==> config.mk <==
export PLATFORM = ihp-sg13g2
export DESIGN_NAME = enigma_stream
export DESIGN_NICKNAME = d
export VERILOG_FILES = /design/src/rtl/enigma_stream.sv
export SDC_FILE = /design/constraint.sdc
export NUM_CORES = 1
export LEC_CHECK = 0
export BUFFER_PORTS_ARGS = -buffer_cell sg13g2_buf_4
export CORE_ASPECT_RATIO = 1.4
export CORE_MARGIN = 20
export CORE_UTILIZATION = 45
export CTS_CLUSTER_SIZE = 4
export DETAILED_ROUTE_END_ITERATION = 7
export MAX_ROUTING_LAYER = Metal4
export PLACE_DENSITY = 0.69
export SYNTH_ARGS = -nofsm -noshare
export SYNTH_HDL_FRONTEND = slang
export SYNTH_SLANG_ARGS = --single-unit
export TNS_END_PERCENT = 50
==> constraint.sdc <==
create_clock -name clk -period 1.29 [get_ports clk]
set_input_delay 0.0645 -clock clk [delete_from_list [all_inputs] [get_ports clk]]
set_output_delay 0.0645 -clock clk [all_outputs]
set_load 0.01 [all_outputs]
==> src/rtl/enigma_stream.sv <==
// enigma_stream: byte-serial wrapper around a 128-bit combinational cipher.
// Collects 16 input bytes into blk_out, waits SETTLE cycles for the cipher,
// captures res_in, then streams the 16 result bytes out with handshaking.
module enigma_stream #(
  parameter int unsigned SETTLE = 2
) (
  input  logic         clk,
  input  logic         rst,
  input  logic [7:0]   in_data,
  input  logic         in_valid,
  output logic         in_ready,
  input  logic [7:0]   key_in,
  input  logic         mode_in,
  input  logic         flush,
  output logic [127:0] blk_out,
  output logic [7:0]   key_out,
  output logic         mode_out,
  input  logic [127:0] res_in,
  output logic [7:0]   out_data,
  output logic         out_valid,
  input  logic         out_ready,
  output logic         busy
);

  typedef enum logic [1:0] {S_LOAD, S_SETTLE, S_SEND} state_t;

  state_t         state;
  state_t         state_nx;
  logic [3:0]     idx;
  logic [3:0]     cnt;
  logic [127:0]   result;
  logic           accept;
  logic           xfer;
  logic           capture;
  logic [3:0]     settle_last;

  // Counter runs 0..SETTLE so the first out_valid lands SETTLE+1 cycles
  // after the edge that accepts byte 15.
  assign settle_last = 4'(SETTLE);

  // Handshake decode and output muxing
  always_comb begin
    in_ready  = (state == S_LOAD);
    out_valid = (state == S_SEND);
    accept    = in_valid & in_ready;
    xfer      = out_valid & out_ready;
    capture   = (state == S_SETTLE) && (cnt == settle_last);
    out_data  = out_valid ? result[{idx, 3'b000} +: 8] : '0;
    busy      = !((state == S_LOAD) && (idx == 4'd0));
  end

  // Next-state logic; flush overrides every transition
  always_comb begin
    state_nx = state;
    case (state)
      S_LOAD:   if (accept && idx == 4'd15) state_nx = S_SETTLE;
      S_SETTLE: if (capture)                state_nx = S_SEND;
      S_SEND:   if (xfer && idx == 4'd15)   state_nx = S_LOAD;
      default:                              state_nx = S_LOAD;
    endcase
    if (flush) state_nx = S_LOAD;
  end

  // State register
  always_ff @(posedge clk) begin
    if (rst) state <= S_LOAD;
    else     state <= state_nx;
  end

  // Datapath: byte index, settle counter, block/key/mode latches, result
  always_ff @(posedge clk) begin
    if (rst) begin
      idx      <= '0;
      cnt      <= '0;
      result   <= '0;
      blk_out  <= '0;
      key_out  <= '0;
      mode_out <= 1'b0;
    end else if (flush) begin
      idx <= '0;
      cnt <= '0;
    end else begin
      case (state)
        S_LOAD: begin
          cnt <= '0;
          if (accept) begin
            blk_out[{idx, 3'b000} +: 8] <= in_data;
            if (idx == 4'd0) begin
              key_out  <= key_in;
              mode_out <= mode_in;
            end
            idx <= idx + 4'd1;
          end
        end
        S_SETTLE: begin
          cnt <= cnt + 4'd1;
          if (capture) result <= res_in;
        end
        S_SEND: begin
          if (xfer) idx <= idx + 4'd1;
        end
        default: begin
          idx <= '0;
          cnt <= '0;
        end
      endcase
    end
  end

endmodule
# [Word-level counts from Yosys, hierarchy flattened]
# Index checks and enable logic that the tools add are counted.
[totals] regBits=275 inputBits=150 out_inout_bits=148
[classes] add_sub_neg=3 n_eq_ne=9 shifts=3 muxes=10 n_bitwise=4 reduce_logical=13
[ops] cell="128-bit bitwise mux" n=1
[ops] cell="8-bit by 9-bit variable shift with 128-bit output (first input constant)" n=1
[ops] cell="128-bit by 8-bit variable part select with 8-bit output" n=1
[ops] cell="8-bit by 9-bit variable part select with 128-bit output" n=1
[ops] cell="4-bit one-hot mux with 3 select lines" n=1
[ops] cell="3-bit AND reduction" n=4
[ops] cell="7-bit negator with 9-bit output" n=1
[ops] cell="4-bit by 1-bit adder with 4-bit output (second input constant)" n=2
[ops] cell="4-bit two-way mux" n=2
[ops] cell="8-bit two-way mux" n=1
[ops] cell="2-bit by 1-bit != test with 1-bit output (second input constant)" n=4
[ops] cell="4-bit one-hot mux with 2 select lines" n=1
[ops] cell="2-bit two-way mux" n=3
[ops] cell="2-bit one-hot mux with 3 select lines" n=1
[ops] cell="4-bit by 2-bit equality test with 1-bit output (second input constant)" n=1
[ops] cell="4-bit equality test (second input constant)" n=1
[ops] cell="1-bit logical AND" n=4
[ops] cell="4-bit zero test" n=1
[ops] cell="4-bit AND reduction" n=1
[ops] cell="1-bit bitwise AND" n=2
[ops] cell="2-bit by 1-bit equality test with 1-bit output (second input constant)" n=1
[ops] cell="2-bit equality test (second input constant)" n=1
[ops] cell="2-bit zero test" n=1
[ops] cell="2-bit != test (second input constant)" n=1
[ops] cell="other kinds (3)" n=4

# [Logic depth before layout (Yosys ltp)]
# Gate-level depths: netlist of the first run.
[depth] word_depth=5 depth_mapped=9

# [Worst setup path after synthesis of the first run]
# OpenSTA, ideal clock, no wires.
[synth_timing] kind="register to output" from="register idx[0]" to="output out_data[1]" t_arrival_ps=1128 t_required_ps=1226 path_slack_ps=97 stages_incl_launch_ff=8 path_cell_list="dfrbpq_1 buf_4 buf_8 buf_4 buf_2 mux4_1 a22oi_1 nand2_1"
[synth_between] elab_chain_len=2
[synth_lines] item="from (decl)" line_no="29" rtl="logic [3:0] idx;"
[synth_lines] item="from (signal assigned)" line_no="92" rtl="idx <= idx + 4'd1;"
[synth_lines] item="from (signal assigned)" line_no="100" rtl="if (xfer) idx <= idx + 4'd1;"
[synth_lines] item="128-bit by 8-bit variable part select with 8-bit output" line_no="48" rtl="out_data = out_valid ? result[{idx, 3'b000} +: 8] : '0;"
[synth_lines] item="8-bit two-way mux" line_no="48"
[synth_lines] item="to (decl)" line_no="19" rtl="output logic [7:0] out_data,"
# Every way passes these cells.

# [Worst setup path in the final report of the first run]
[layout_timing] from="register idx[0]" to="output out_data[2]"
# The elaborated chain is that of the path after synthesis.

==> results.toml, run 1 <==
[worst_setup_path]
setup.worst_path.class = "reg2out"
kind_of_start_point_of_the_critical_path = "flop"
rr_endpoint = "result[25]$_SDFFE_PP0P_"
cp_cell_sequence = "buf_8, nand2b_1, nor2_1, nor3_1, a21oi_1, o21ai_1, buf_2, buf_4"
cell_type_of_the_slowest_stage_on_the_worst_timing_path = "sg13g2_dfrbpq_2"
setup.reg_to_reg.worst_slack_ns = -0.13
rr_worst_depth = 10
critical_path.top_delay_family = "simple AND/OR/NAND/NOR gates"
cp_data_required_time_ns = 1.23
cp-endpoint = "out_data[2]"
max_stage_delay_on_crit_path_ns = 0.22
reg2reg_from = "state[0]$_SDFFE_PP0P_"
timing.critical_path.arrival_ns = 1.57
endpoint_kind = "output pin"
critical_path_peak_fanout = 7
worstSetupPathDepth = 8
timing.critical_path.from = "idx[0]$_SDFFE_PP0P_"
path_buf_inv = 3

[placed_design]
post-dp-hpwl_um = 46970
dp.cells = 2044
number_of_buffer_cells_added_on_primary_ports = 297
routabilityCongestion = 0.6997

[floorplanning]
die_area_sq_mm = 0.07392
core_ar_sq_mm = 0.05243
io_pins = 298
initial_utilization = 0.4596
floorplan.die.height_um = 313.8
tapcell.inserted = 0
die-width_um = 235.6
placement_rows = 71

[cells_and_area]
seq_area_sq_mm = 0.01348
insertedDiodeCount = 0
finish.utilization = 0.7734
stdcell_count = 2329
multi_input_gate_area_sq_mm = 0.01002
area_delta_synth_final_pct = 68.28
most-common-layout-cells = "sg13g2_buf_4 (316), sg13g2_nand2_1 (307), sg13g2_tiehi (275)"
layout.nets = 2469
post_route_cells_drive_above_1_share = 0.3212
layout_commonest_cell = "sg13g2_buf_4"
filler_cell_count = 1871

[status]
violations = "fanout limit, setup timing"
run_status = "finished, violations left"

[timing]
timing.final.hold_violations = 0
slew_headroom = 0.9041
rsz_0062_raised_after_global_routing = "yes"
period_minus_slack_ns = 1.634
post-route-worst-setup-slack_ns = -0.3442
skew_ns = 0.01076
worst_max_slew_pin_slew_ns = 0.2405
drv_fanout = 1
report.final.slew_viol_count = 0
period_share = 1.267
fmaxAchievable_mhz = 611.9
final-setup-viol-count = 124

[clocking]
cts_root_buffer = "sg13g2_buf_8"
tritoncts = "done"
deepest_level_of_the_cts_h_tree = 4
clkSinkCount = 275
ctsLongestPathBuffers = 3
clk_latency_ns = 0.40
number_of_buffers_created_by_cts = 86
clk_pin_slew_worst_paths_ns = 0.02

[drt]
route.detailed.vias_per_inst = 5.581
vias = 12998
drt_wl_total_um = 70190
postRouteAntennaNets = 0
drt_iter0_markers = 736
detail_route.wl_per_cell_um = 30.14
initial_drt_pass_iterations = 7
drc = 0

[power_and_ir_drop]
vdd_drop_max_uv = 11970
power.static_leakage_nw = 1215
pwr_density_cell_mw_per_mm2 = 674.2

[synth]
yosys_most_used_dff = "sg13g2_dfrbpq_1"
synth_area_per_cell_sq_um = 17.61
postSynthCellCount = 1368
synthesis.yosys.warnings = 1
unique_cell_type_count_in_the_yosys_netlist = 32
syn_area_sq_mm = 0.02410
synth_sequential_area_ratio = 0.5591
number_of_register_bits_inferred_by_synthesis = 275

[worst_hold_path]
worstHoldPathType = "in2reg"

[grt]
antenna_found_initial = 0
grt_start_max_net_pins = 17
grt_first_pass_wirelength_um = 96310
grt.total_usage = 0.1565
grt_remaining_overflow = 0
vias_in_the_first_global_route = 13019

[job]
max_cap_violations = 0
## cell usage after synthesis, types with 2 or more instances
library cell | instances | share of area
sg13g2_or2_1 | 4 | 0.0015
sg13g2_a21oi_1 | 239 | 0.090
sg13g2_nand3_1 | 14 | 0.0053
sg13g2_buf_1 | 43 | 0.013
sg13g2_and4_1 | 2 | 0.0012
sg13g2_mux4_1 | 23 | 0.036
sg13g2_nand2_2 | 3 | 0.0014
sg13g2_buf_8 | 20 | 0.020
sg13g2_nand4_1 | 2 | 0.00090
sg13g2_nand2_1 | 422 | 0.13
sg13g2_and2_1 | 8 | 0.0030
sg13g2_and3_1 | 2 | 0.0011
sg13g2_buf_2 | 37 | 0.014
sg13g2_nor3_1 | 11 | 0.0041
sg13g2_mux2_1 | 49 | 0.037
sg13g2_nor2_2 | 2 | 0.00090
sg13g2_nand3b_1 | 3 | 0.0016
sg13g2_o21ai_1 | 27 | 0.010
sg13g2_nor2b_1 | 46 | 0.017
sg13g2_nor2_1 | 41 | 0.012
sg13g2_nand2b_1 | 50 | 0.019
sg13g2_inv_1 | 5 | 0.0011
sg13g2_dfrbpq_1 | 275 | 0.56
sg13g2_a22oi_1 | 12 | 0.0054
sg13g2_buf_4 | 17 | 0.010
sg13g2_nor4_2 | 5 | 0.0045
## worst min path at each step
stage | from | end | slack [ns] | cells past startpoint
final | key_in[2] | key_out[2]$_SDFFE_PP0P_ | 0.22 | 4
after global placement | key_in[2] | key_out[2]$_SDFFE_PP0P_ | 0.24 | 3
after detailed placement | res_in[3] | result[3]$_SDFFE_PP0P_ | 0.24 | 3
after global routing | key_in[2] | key_out[2]$_SDFFE_PP0P_ | 0.19 | 4
after floorplan | in_data[0] | blk_out[0]$_SDFFE_PP0P_ | 0.17 | 2
after CTS | key_in[1] | key_out[1]$_SDFFE_PP0P_ | 0.17 | 4
## timing repair
| action | 4_1_cts | 5_1_grt |
|---|---|---|
| endpoints found under the hold margin | 193 | 0 |
| setup buffers | 16 | 25 |
| pin swaps | 14 | 63 |
| endpoints found under the setup margin | 145 | 190 |
| hold buffers | 149 | 0 |
| gates resized for setup | 45 | 308 |
## per-stage QoR
step | setup TNS [ns] | area (sq um) | power, mW | setup WS, ns | hold WS, ns
after global placement | -0.5829 | 31290 | 12.43 | -0.03950 | 0.2358
final | -7.566 | 40550 | 27.34 | -0.3442 | 0.2163
after global routing | -19.20 | 40550 | 27.79 | -0.4809 | 0.1863
after floorplan | 0 | 26080 | 12.01 | 0.09708 | 0.1703
after CTS | -2.213 | 38530 | 27.22 | -0.2981 | 0.1737
after detailed placement | -3.414 | 31310 | 12.44 | -0.1485 | 0.2356
## report_power, final
| group | internal [mW] | switching (mW) |
|---|---|---|
| clock | 10.8 | 3.75 |
| combinational | 0.676 | 0.484 |
| sequential | 11.6 | 0.0111 |
| total | 23.1 | 4.25 |
## registers in the layout, summed over array words and instances, names as in the netlist
name / count
blk_out: 128
result: 128
key_out: 8
cnt: 4
idx: 4
state: 2
mode_out: 1
## kinds of logic (layout without fill, tap and decap cells)
kind of cell	count (synthesis)	count (layout)	synth area share
xor gates and xnor gates	2	2	0.001205
AOI/OAI and AO/OA	278	278	0.1056
other	1	275	0.0003012
muxes	72	72	0.07327
and+or+nand+nor	618	618	0.2027
DFF	275	275	0.5591
buffers and inverters	122	809	0.05783
## cell type report
type	count	area share
Timing Repair Buffer	706	0.2624
Inverter	5	0.0007159
Multi-Input combinational cell	970	0.2471
Clock inverter	1	0.0001342
Tie cell	275	0.04922
Clock buffer	97	0.1080
Sequential cell	275	0.3325
## tightest hold or removal path, stage by stage
cell and delay [ns]:
sg13g2_dlygate4sd3_1 0.36, sg13g2_buf_4 0.07, sg13g2_nand2_1 0.03, sg13g2_a21oi_1 0.05
## routing by layer
layer   up-vias  wire length [um]  GRT usage
Metal2     6087             39550     0.3057
Metal4        0              3442   0.002695
Metal3      447             27200     0.1602
Metal5        -                 0          -
Metal1     6464                 -          -
Power figures use the tool's default switching activity.
==> run 2, diff against run 1 <==
==> constraint.sdc (replaced) <==
create_clock -name clk -period 1.6 [get_ports clk]
set_input_delay 0.08 -clock clk [delete_from_list [all_inputs] [get_ports clk]]
set_output_delay 0.08 -clock clk [all_outputs]
set_load 0.01 [all_outputs]
==> run 2 against run 1 <==
Compared with the run above:
- sequential power fell by 19%
- largest power group unchanged
- sequential share of layout area rose by 2.3 points
- global-route usage fell by 0.097 points
- via count fell by 5.2%
- register-to-register slack improved by 0.24 ns
- combinational power fell by 26%
- utilization fell by 5.1 points
- the run ends with fanout limit unresolved
- largest cell class unchanged
- clock skew fell by 0.0054 ns
==> results.toml, run 2 (same netlist as run 1, synthesis figures left out) <==
[floorplanning]
io_pins = 298
die_area_sq_mm = 0.07392
tapcell.inserted = 0
die-width_um = 235.6
core_ar_sq_mm = 0.05243
placement_rows = 71
initial_utilization = 0.4596
floorplan.die.height_um = 313.8

[timing]
fmaxAchievable_mhz = 632.2
rsz_0062_raised_after_global_routing = "yes"
skew_ns = 0.005328
period_share = 0.9886
slew_headroom = 0.7869
report.final.slew_viol_count = 0
final-setup-viol-count = 0
drv_fanout = 1
period_minus_slack_ns = 1.582
hold_slack_ns = 0.2335
timing.final.hold_violations = 0
worst_max_slew_pin_slew_ns = 0.5344
aggregate_negative_setup_slack_ns = 0

[worst_setup_path]
timing.critical_path.arrival_ns = 1.50
cell_type_of_the_slowest_stage_on_the_worst_timing_path = "sg13g2_mux4_1"
setup.worst_path.class = "reg2out"
cp_data_required_time_ns = 1.52
cp_cell_sequence = "buf_8, buf_2, mux4_1, a21oi_1, o21ai_1, buf_4"
endpoint_kind = "output pin"
kind_of_start_point_of_the_critical_path = "flop"
critical_path_peak_fanout = 7
max_stage_delay_on_crit_path_ns = 0.23

[grt]
grt.total_usage = 0.1556
grt_first_pass_wirelength_um = 95520
grt_remaining_overflow = 0
antenna_found_initial = 0
grt_start_max_net_pins = 17
vias_in_the_first_global_route = 12828

[clocking]
ctsLongestPathBuffers = 3
tritoncts = "done"
clkSinkCount = 275
clk_pin_slew_worst_paths_ns = 0.02
deepest_level_of_the_cts_h_tree = 4
cts_root_buffer = "sg13g2_buf_8"
clk_latency_ns = 0.40
number_of_buffers_created_by_cts = 86

[cells_and_area]
layout_commonest_cell = "sg13g2_nand2_1"
stdcell_count = 2267
layout_top_registers = "blk_out (128), result (128), key_out (8)"
insertedDiodeCount = 0
area_delta_synth_final_pct = 57.17
finish.utilization = 0.7223
most-common-layout-cells = "sg13g2_nand2_1 (418), sg13g2_buf_4 (307), sg13g2_tiehi (275)"
layout.nets = 2407
post_route_cells_drive_above_1_share = 0.2201

[drt]
detail_route.wl_per_cell_um = 28.03
vias = 12323
route.detailed.vias_per_inst = 5.436
drc = 0
drt_iter0_markers = 685
postRouteAntennaNets = 0
drt_wl_total_um = 63530
initial_drt_pass_iterations = 4

[status]
violations = "fanout limit"
run_status = "finished, violations left"

[power_and_ir_drop]
power.total_mw = 21.89
vdd_drop_max_uv = 10700
pwr_density_cell_mw_per_mm2 = 578.2
power.static_leakage_nw = 1286

[worst_hold_path]
worstHoldPathType = "in2reg"

[placed_design]
routabilityCongestion = 0.7027
dp.cells = 2009
post-dp-hpwl_um = 47120
number_of_buffer_cells_added_on_primary_ports = 297

[job]
max_cap_violations = 0
-- run 2: where the power goes --
group / internal, mW / switching (mW) / total [mW]
combinational: 0.510 / 0.349 / 0.859
sequential: 9.35 / 0.00925 / 9.36
clock: 8.71 / 2.96 / 11.7
total: 18.6 / 3.31 / 21.9
-- run 2: path summary, 6_finish.rpt --
| kind | cells after the start | slack [ns] | from | endpoint |
|---|---|---|---|---|
| max reg2reg | 8 | 0.11 | cnt[0]$_SDFFE_PP0N_ | result[27]$_SDFFE_PP0P_ |
| min reg2reg | 2 | 0.29 | result[41]$_SDFFE_PP0P_ | result[41]$_SDFFE_PP0P_ |
| min | 4 | 0.23 | key_in[2] | key_out[2]$_SDFFE_PP0P_ |
| max | 6 | 0.02 | idx[0]$_SDFFE_PP0P_ | out_data[2] |
-- run 2: cell type report --
class | instances | area, sq um
inverters | 5 | 27.22
clock buffers | 97 | 4378
flip-flops and latches | 275 | 13480
clock inverters | 1 | 5.443
repair buffers | 644 | 8640
multi-input cells | 970 | 9344
fillers | 2185 | 14560
tie cells | 275 | 1996
-- run 2: per-layer routing --
metal   wire [um]  share of wire  vias to the layer above  global-route usage
Metal1          -              -                     6339                   -
Metal2      35820           0.56                     5745              0.3033
Metal3      25980           0.41                      239              0.1607
Metal4       1728          0.027                        0            0.001347
Metal5          0              0                        -                   -
-- run 2: what timing repair did --
item                                    in CTS  in global routing
pin swaps                                    9                 18
hold buffers                               149                  0
setup buffers                               11                  2
resized for setup                           45                 26
endpoints found under the setup margin       8                113
hold endpoints to repair                   186                  0
-- run 2: per-stage QoR --
step	instance area (sq um)	setup WS, ns
2_1_floorplan	26080	0.3916
3_3_place_gp	30580	0.05797
3_5_place_dp	30580	0.02059
4_1_cts	37740	-0.03920
5_1_grt	37870	-0.09750
6_report	37870	0.01824
-- run 2: worst max-delay path, delay by kind of cell, from the launching register on --
kind            cells  cell delay (ns)
compound gates      2             0.27
flops               1             0.22
mux                 1             0.23
buf+inv             3             0.38
==> run 3, diff against run 2 <==
--- a/config.mk
+++ b/config.mk
@@ -5,6 +5,7 @@
 export SDC_FILE = /design/constraint.sdc
 export NUM_CORES = 1
 export LEC_CHECK = 0
+export ABC_AREA = 1
 export BUFFER_PORTS_ARGS = -buffer_cell sg13g2_buf_4
 export CORE_ASPECT_RATIO = 1.4
 export CORE_MARGIN = 20
==> run 3 against run 2 <==
Compared with the run above:
- the flow finishes with violations (fanout limit, setup timing)
- total power grew 1.3%
- area after synthesis grew 0.98%
- register-to-register slack got worse by 0.04 ns
- worst setup slack worse by 0.053 ns
- clock skew grew 0.0033 ns
- sequential power increased by 0.4%
- critical endpoint is now out_data[0]
- largest power group unchanged
==> results.toml, run 3 <==
[synth]
syn_area_sq_mm = 0.02433
synth.largest_area_cell = "sg13g2_dfrbpq_1"
unique_cell_type_count_in_the_yosys_netlist = 26
postSynthCellCount = 1570
synthesis.yosys.warnings = 1
synth.area.top_cells = "sg13g2_dfrbpq_1 (55%), sg13g2_a21oi_1 (11%), sg13g2_o21ai_1 (7.2%), sg13g2_nand2_1 (6.5%), sg13g2_inv_1 (4.6%)"
post-synth-top-area-fraction = 0.5537
ys_top_cells_by_count = "sg13g2_a21oi_1 (284), sg13g2_dfrbpq_1 (275), sg13g2_nand2_1 (218)"
number_of_register_bits_inferred_by_synthesis = 275
yosys_most_used_dff = "sg13g2_dfrbpq_1"
synth_area_per_cell_sq_um = 15.50
synth_most_common_cell = "sg13g2_a21oi_1"
synth_sequential_area_ratio = 0.5537

[drt]
detail_route.wl_per_cell_um = 27.66
routedLengthmetal2_um = 38010
route.metal4.wl_um = 3333
drt_wl_total_um = 68760
topRoutingLayerUsed = "Metal4"
postRouteAntennaNets = 0
route.detailed.vias_per_inst = 5.494
wl_metal3_um = 27420
initial_drt_pass_iterations = 5
drc = 0
vias = 13658
drt_iter0_markers = 885

[clocking]
clkSinkCount = 275
clk_latency_ns = 0.40
clk_pin_slew_worst_paths_ns = 0.02
number_of_buffers_created_by_cts = 86
tritoncts = "done"
cts_root_buffer = "sg13g2_buf_8"
ctsLongestPathBuffers = 3
deepest_level_of_the_cts_h_tree = 4

[timing]
post-route-worst-setup-slack_ns = -0.03432
worst_max_slew_pin_slew_ns = 0.3789
drv_fanout = 1
rsz_0062_raised_after_global_routing = "yes"
report.final.slew_viol_count = 0
timing.final.hold_violations = 0
period_minus_slack_ns = 1.634
slew_headroom = 0.8489
period_share = 1.021
aggregate_negative_setup_slack_ns = -0.04748
final-setup-viol-count = 3
skew_ns = 0.008653
fmaxAchievable_mhz = 611.9

[cells_and_area]
most-common-layout-cells = "sg13g2_buf_4 (304), sg13g2_tiehi (275), sg13g2_a21oi_1 (274)"
finalInstanceArea_sq_mm = 0.03839
post_route_cells_drive_above_1_share = 0.2120
layout.nets = 2626
insertedDiodeCount = 0
area_delta_synth_final_pct = 57.77
layout_commonest_cell = "sg13g2_buf_4"
layout_top_registers = "blk_out (128), result (128), key_out (8)"

[status]
run_status = "finished, violations left"
violations = "fanout limit, setup timing"

[worst_setup_path]
cell_type_of_the_slowest_stage_on_the_worst_timing_path = "sg13g2_dfrbpq_2"
cp_data_required_time_ns = 1.52
critical_path_peak_fanout = 8
critical_path.top_delay_family = "buffers and inverters"
cp_cell_sequence = "buf_8, nor2_2, buf_8, buf_16, buf_1, nand2_1, nor2b_2, nand2_2, nand3_1, a21oi_2, buf_8"
setup.worst_path.class = "reg2out"
kind_of_start_point_of_the_critical_path = "flop"
max_stage_delay_on_crit_path_ns = 0.23
path_buf_inv = 5
cp_common_cell = "sg13g2_buf_8"
timing.critical_path.arrival_ns = 1.55
endpoint_kind = "output pin"

[floorplanning]
floorplan.die.height_um = 315.1
io_pins = 298
initial_utilization = 0.4554
die-width_um = 236.5
tapcell.inserted = 0
placement_rows = 72
die_area_sq_mm = 0.07453
core_ar_sq_mm = 0.05343

[power_and_ir_drop]
power.share.sequential = 0.424
power.combinational.fraction = 0.048
p_int_mw = 18.64
switching_power_mw = 3.532
vdd_drop_max_uv = 24420
power.static_leakage_nw = 1326
pwr_density_cell_mw_per_mm2 = 577.7
p_clk_frac = 0.528
sw_frac_of_total = 0.1593

[placed_design]
post-dp-hpwl_um = 50420
routabilityCongestion = 0.7074
number_of_buffer_cells_added_on_primary_ports = 297
placement.cell_area_sq_mm = 0.03082

[grt]
grt_remaining_overflow = 0
antenna_found_initial = 0
grt_start_max_net_pins = 17
grt_first_pass_wirelength_um = 102000
grt.total_usage = 0.1658
vias_in_the_first_global_route = 13662

[job]
max_cap_violations = 0

[worst_hold_path]
worstHoldPathType = "in2reg"
run 3: cell types whose count changed in the layout (fill, tap and decap cells not counted), moves of 11 or more:
| cell | before | now |
|---|---|---|
| sg13g2_nand2_2 | 7 | 28 |
| sg13g2_nand2_1 | 418 | 198 |
| sg13g2_buf_2 | 36 | 25 |
| sg13g2_buf_1 | 135 | 158 |
| sg13g2_nand2b_1 | 50 | 4 |
| sg13g2_nand4_1 | 2 | 19 |
| sg13g2_inv_1 | 6 | 200 |
| sg13g2_nor2_1 | 35 | 88 |
| sg13g2_a21oi_1 | 238 | 274 |
| sg13g2_mux2_1 | 49 | 0 |
| sg13g2_mux4_1 | 23 | 0 |
| sg13g2_nor3_1 | 2 | 27 |
| sg13g2_nand3_1 | 14 | 54 |
| sg13g2_o21ai_1 | 27 | 193 |
run 3: worst paths after layout:
check                           start                        to  slack (ns)  cells after the start
max               idx[0]$_SDFFE_PP0P_               out_data[0]       -0.03                     11
min                        res_in[14]   result[14]$_SDFFE_PP0P_        0.23                      4
max reg2reg       idx[0]$_SDFFE_PP0P_  blk_out[18]$_SDFFE_PP0P_        0.07                     11
min reg2reg  blk_out[34]$_SDFFE_PP0P_  blk_out[34]$_SDFFE_PP0P_        0.28                      2
run 3: timing repair:
action	4_1_cts	5_1_grt
pin swaps	18	19
hold endpoints to repair	193	0
gates resized for setup	58	58
setup buffers	13	8
hold buffers	149	0
setup endpoints to repair	8	92
run 3: tightest hold or removal path, cell delays in order:
cell and delay [ns]:
sg13g2_dlygate4sd3_1 0.36, sg13g2_buf_4 0.07, sg13g2_inv_1 0.03, sg13g2_a21oi_1 0.05
run 3: per-layer routing:
layer	track usage	vias up
Metal4	0.004654	0
Metal1	-	6903
Metal5	-	-
Metal2	0.3253	6293
Metal3	0.1671	462
run 3: cell type report:
| class | count | area [sq um] |
|---|---|---|
| clock inverter | 1 | 5.443 |
| fill | 2276 | 15040 |
| timing repair buffer | 661 | 8874 |
| multi-input combinational | 963 | 8441 |
| sequential | 275 | 13480 |
| inverter | 214 | 1217 |
| tie | 275 | 1996 |
| clock buffer | 97 | 4378 |
run 3: kinds of logic after synthesis:
family	share of synthesized area
AOI/OAI and AO/OA	0.1804
and+or+nand+nor	0.1598
buffers and inverters	0.1058
DFF	0.5537
other	0.0002983
run 3: power by group through the flow:
stage / clock network, mW / registers, mW / logic [mW]
2_1_floorplan: 0 / 9.46 / 0.339
3_3_place_gp: 0 / 9.46 / 0.731
3_5_place_dp: 0 / 9.46 / 0.737
4_1_cts: 11.7 / 9.40 / 1.01
5_1_grt: 12.0 / 9.40 / 1.16
6_report: 11.7 / 9.40 / 1.07
run 3: per-stage QoR:
| step | util | cells | power, mW | setup WS (ns) | hold slack, ns |
|---|---|---|---|---|---|
| final | 0.7185 | 2486 | 22.17 | -0.03432 | 0.2282 |
| after global routing | 0.7185 | 2486 | 22.60 | -0.1282 | 0.1904 |
| after CTS | 0.7121 | 2478 | 22.14 | -0.01628 | 0.1892 |
| after detailed placement | 0.5769 | 2219 | 10.20 | 0.07057 | 0.2444 |
| after global placement | 0.5769 | 2219 | 10.19 | 0.1169 | 0.2446 |
| after floorplan | - | 1844 | 9.802 | 0.4164 | 0.1792 |
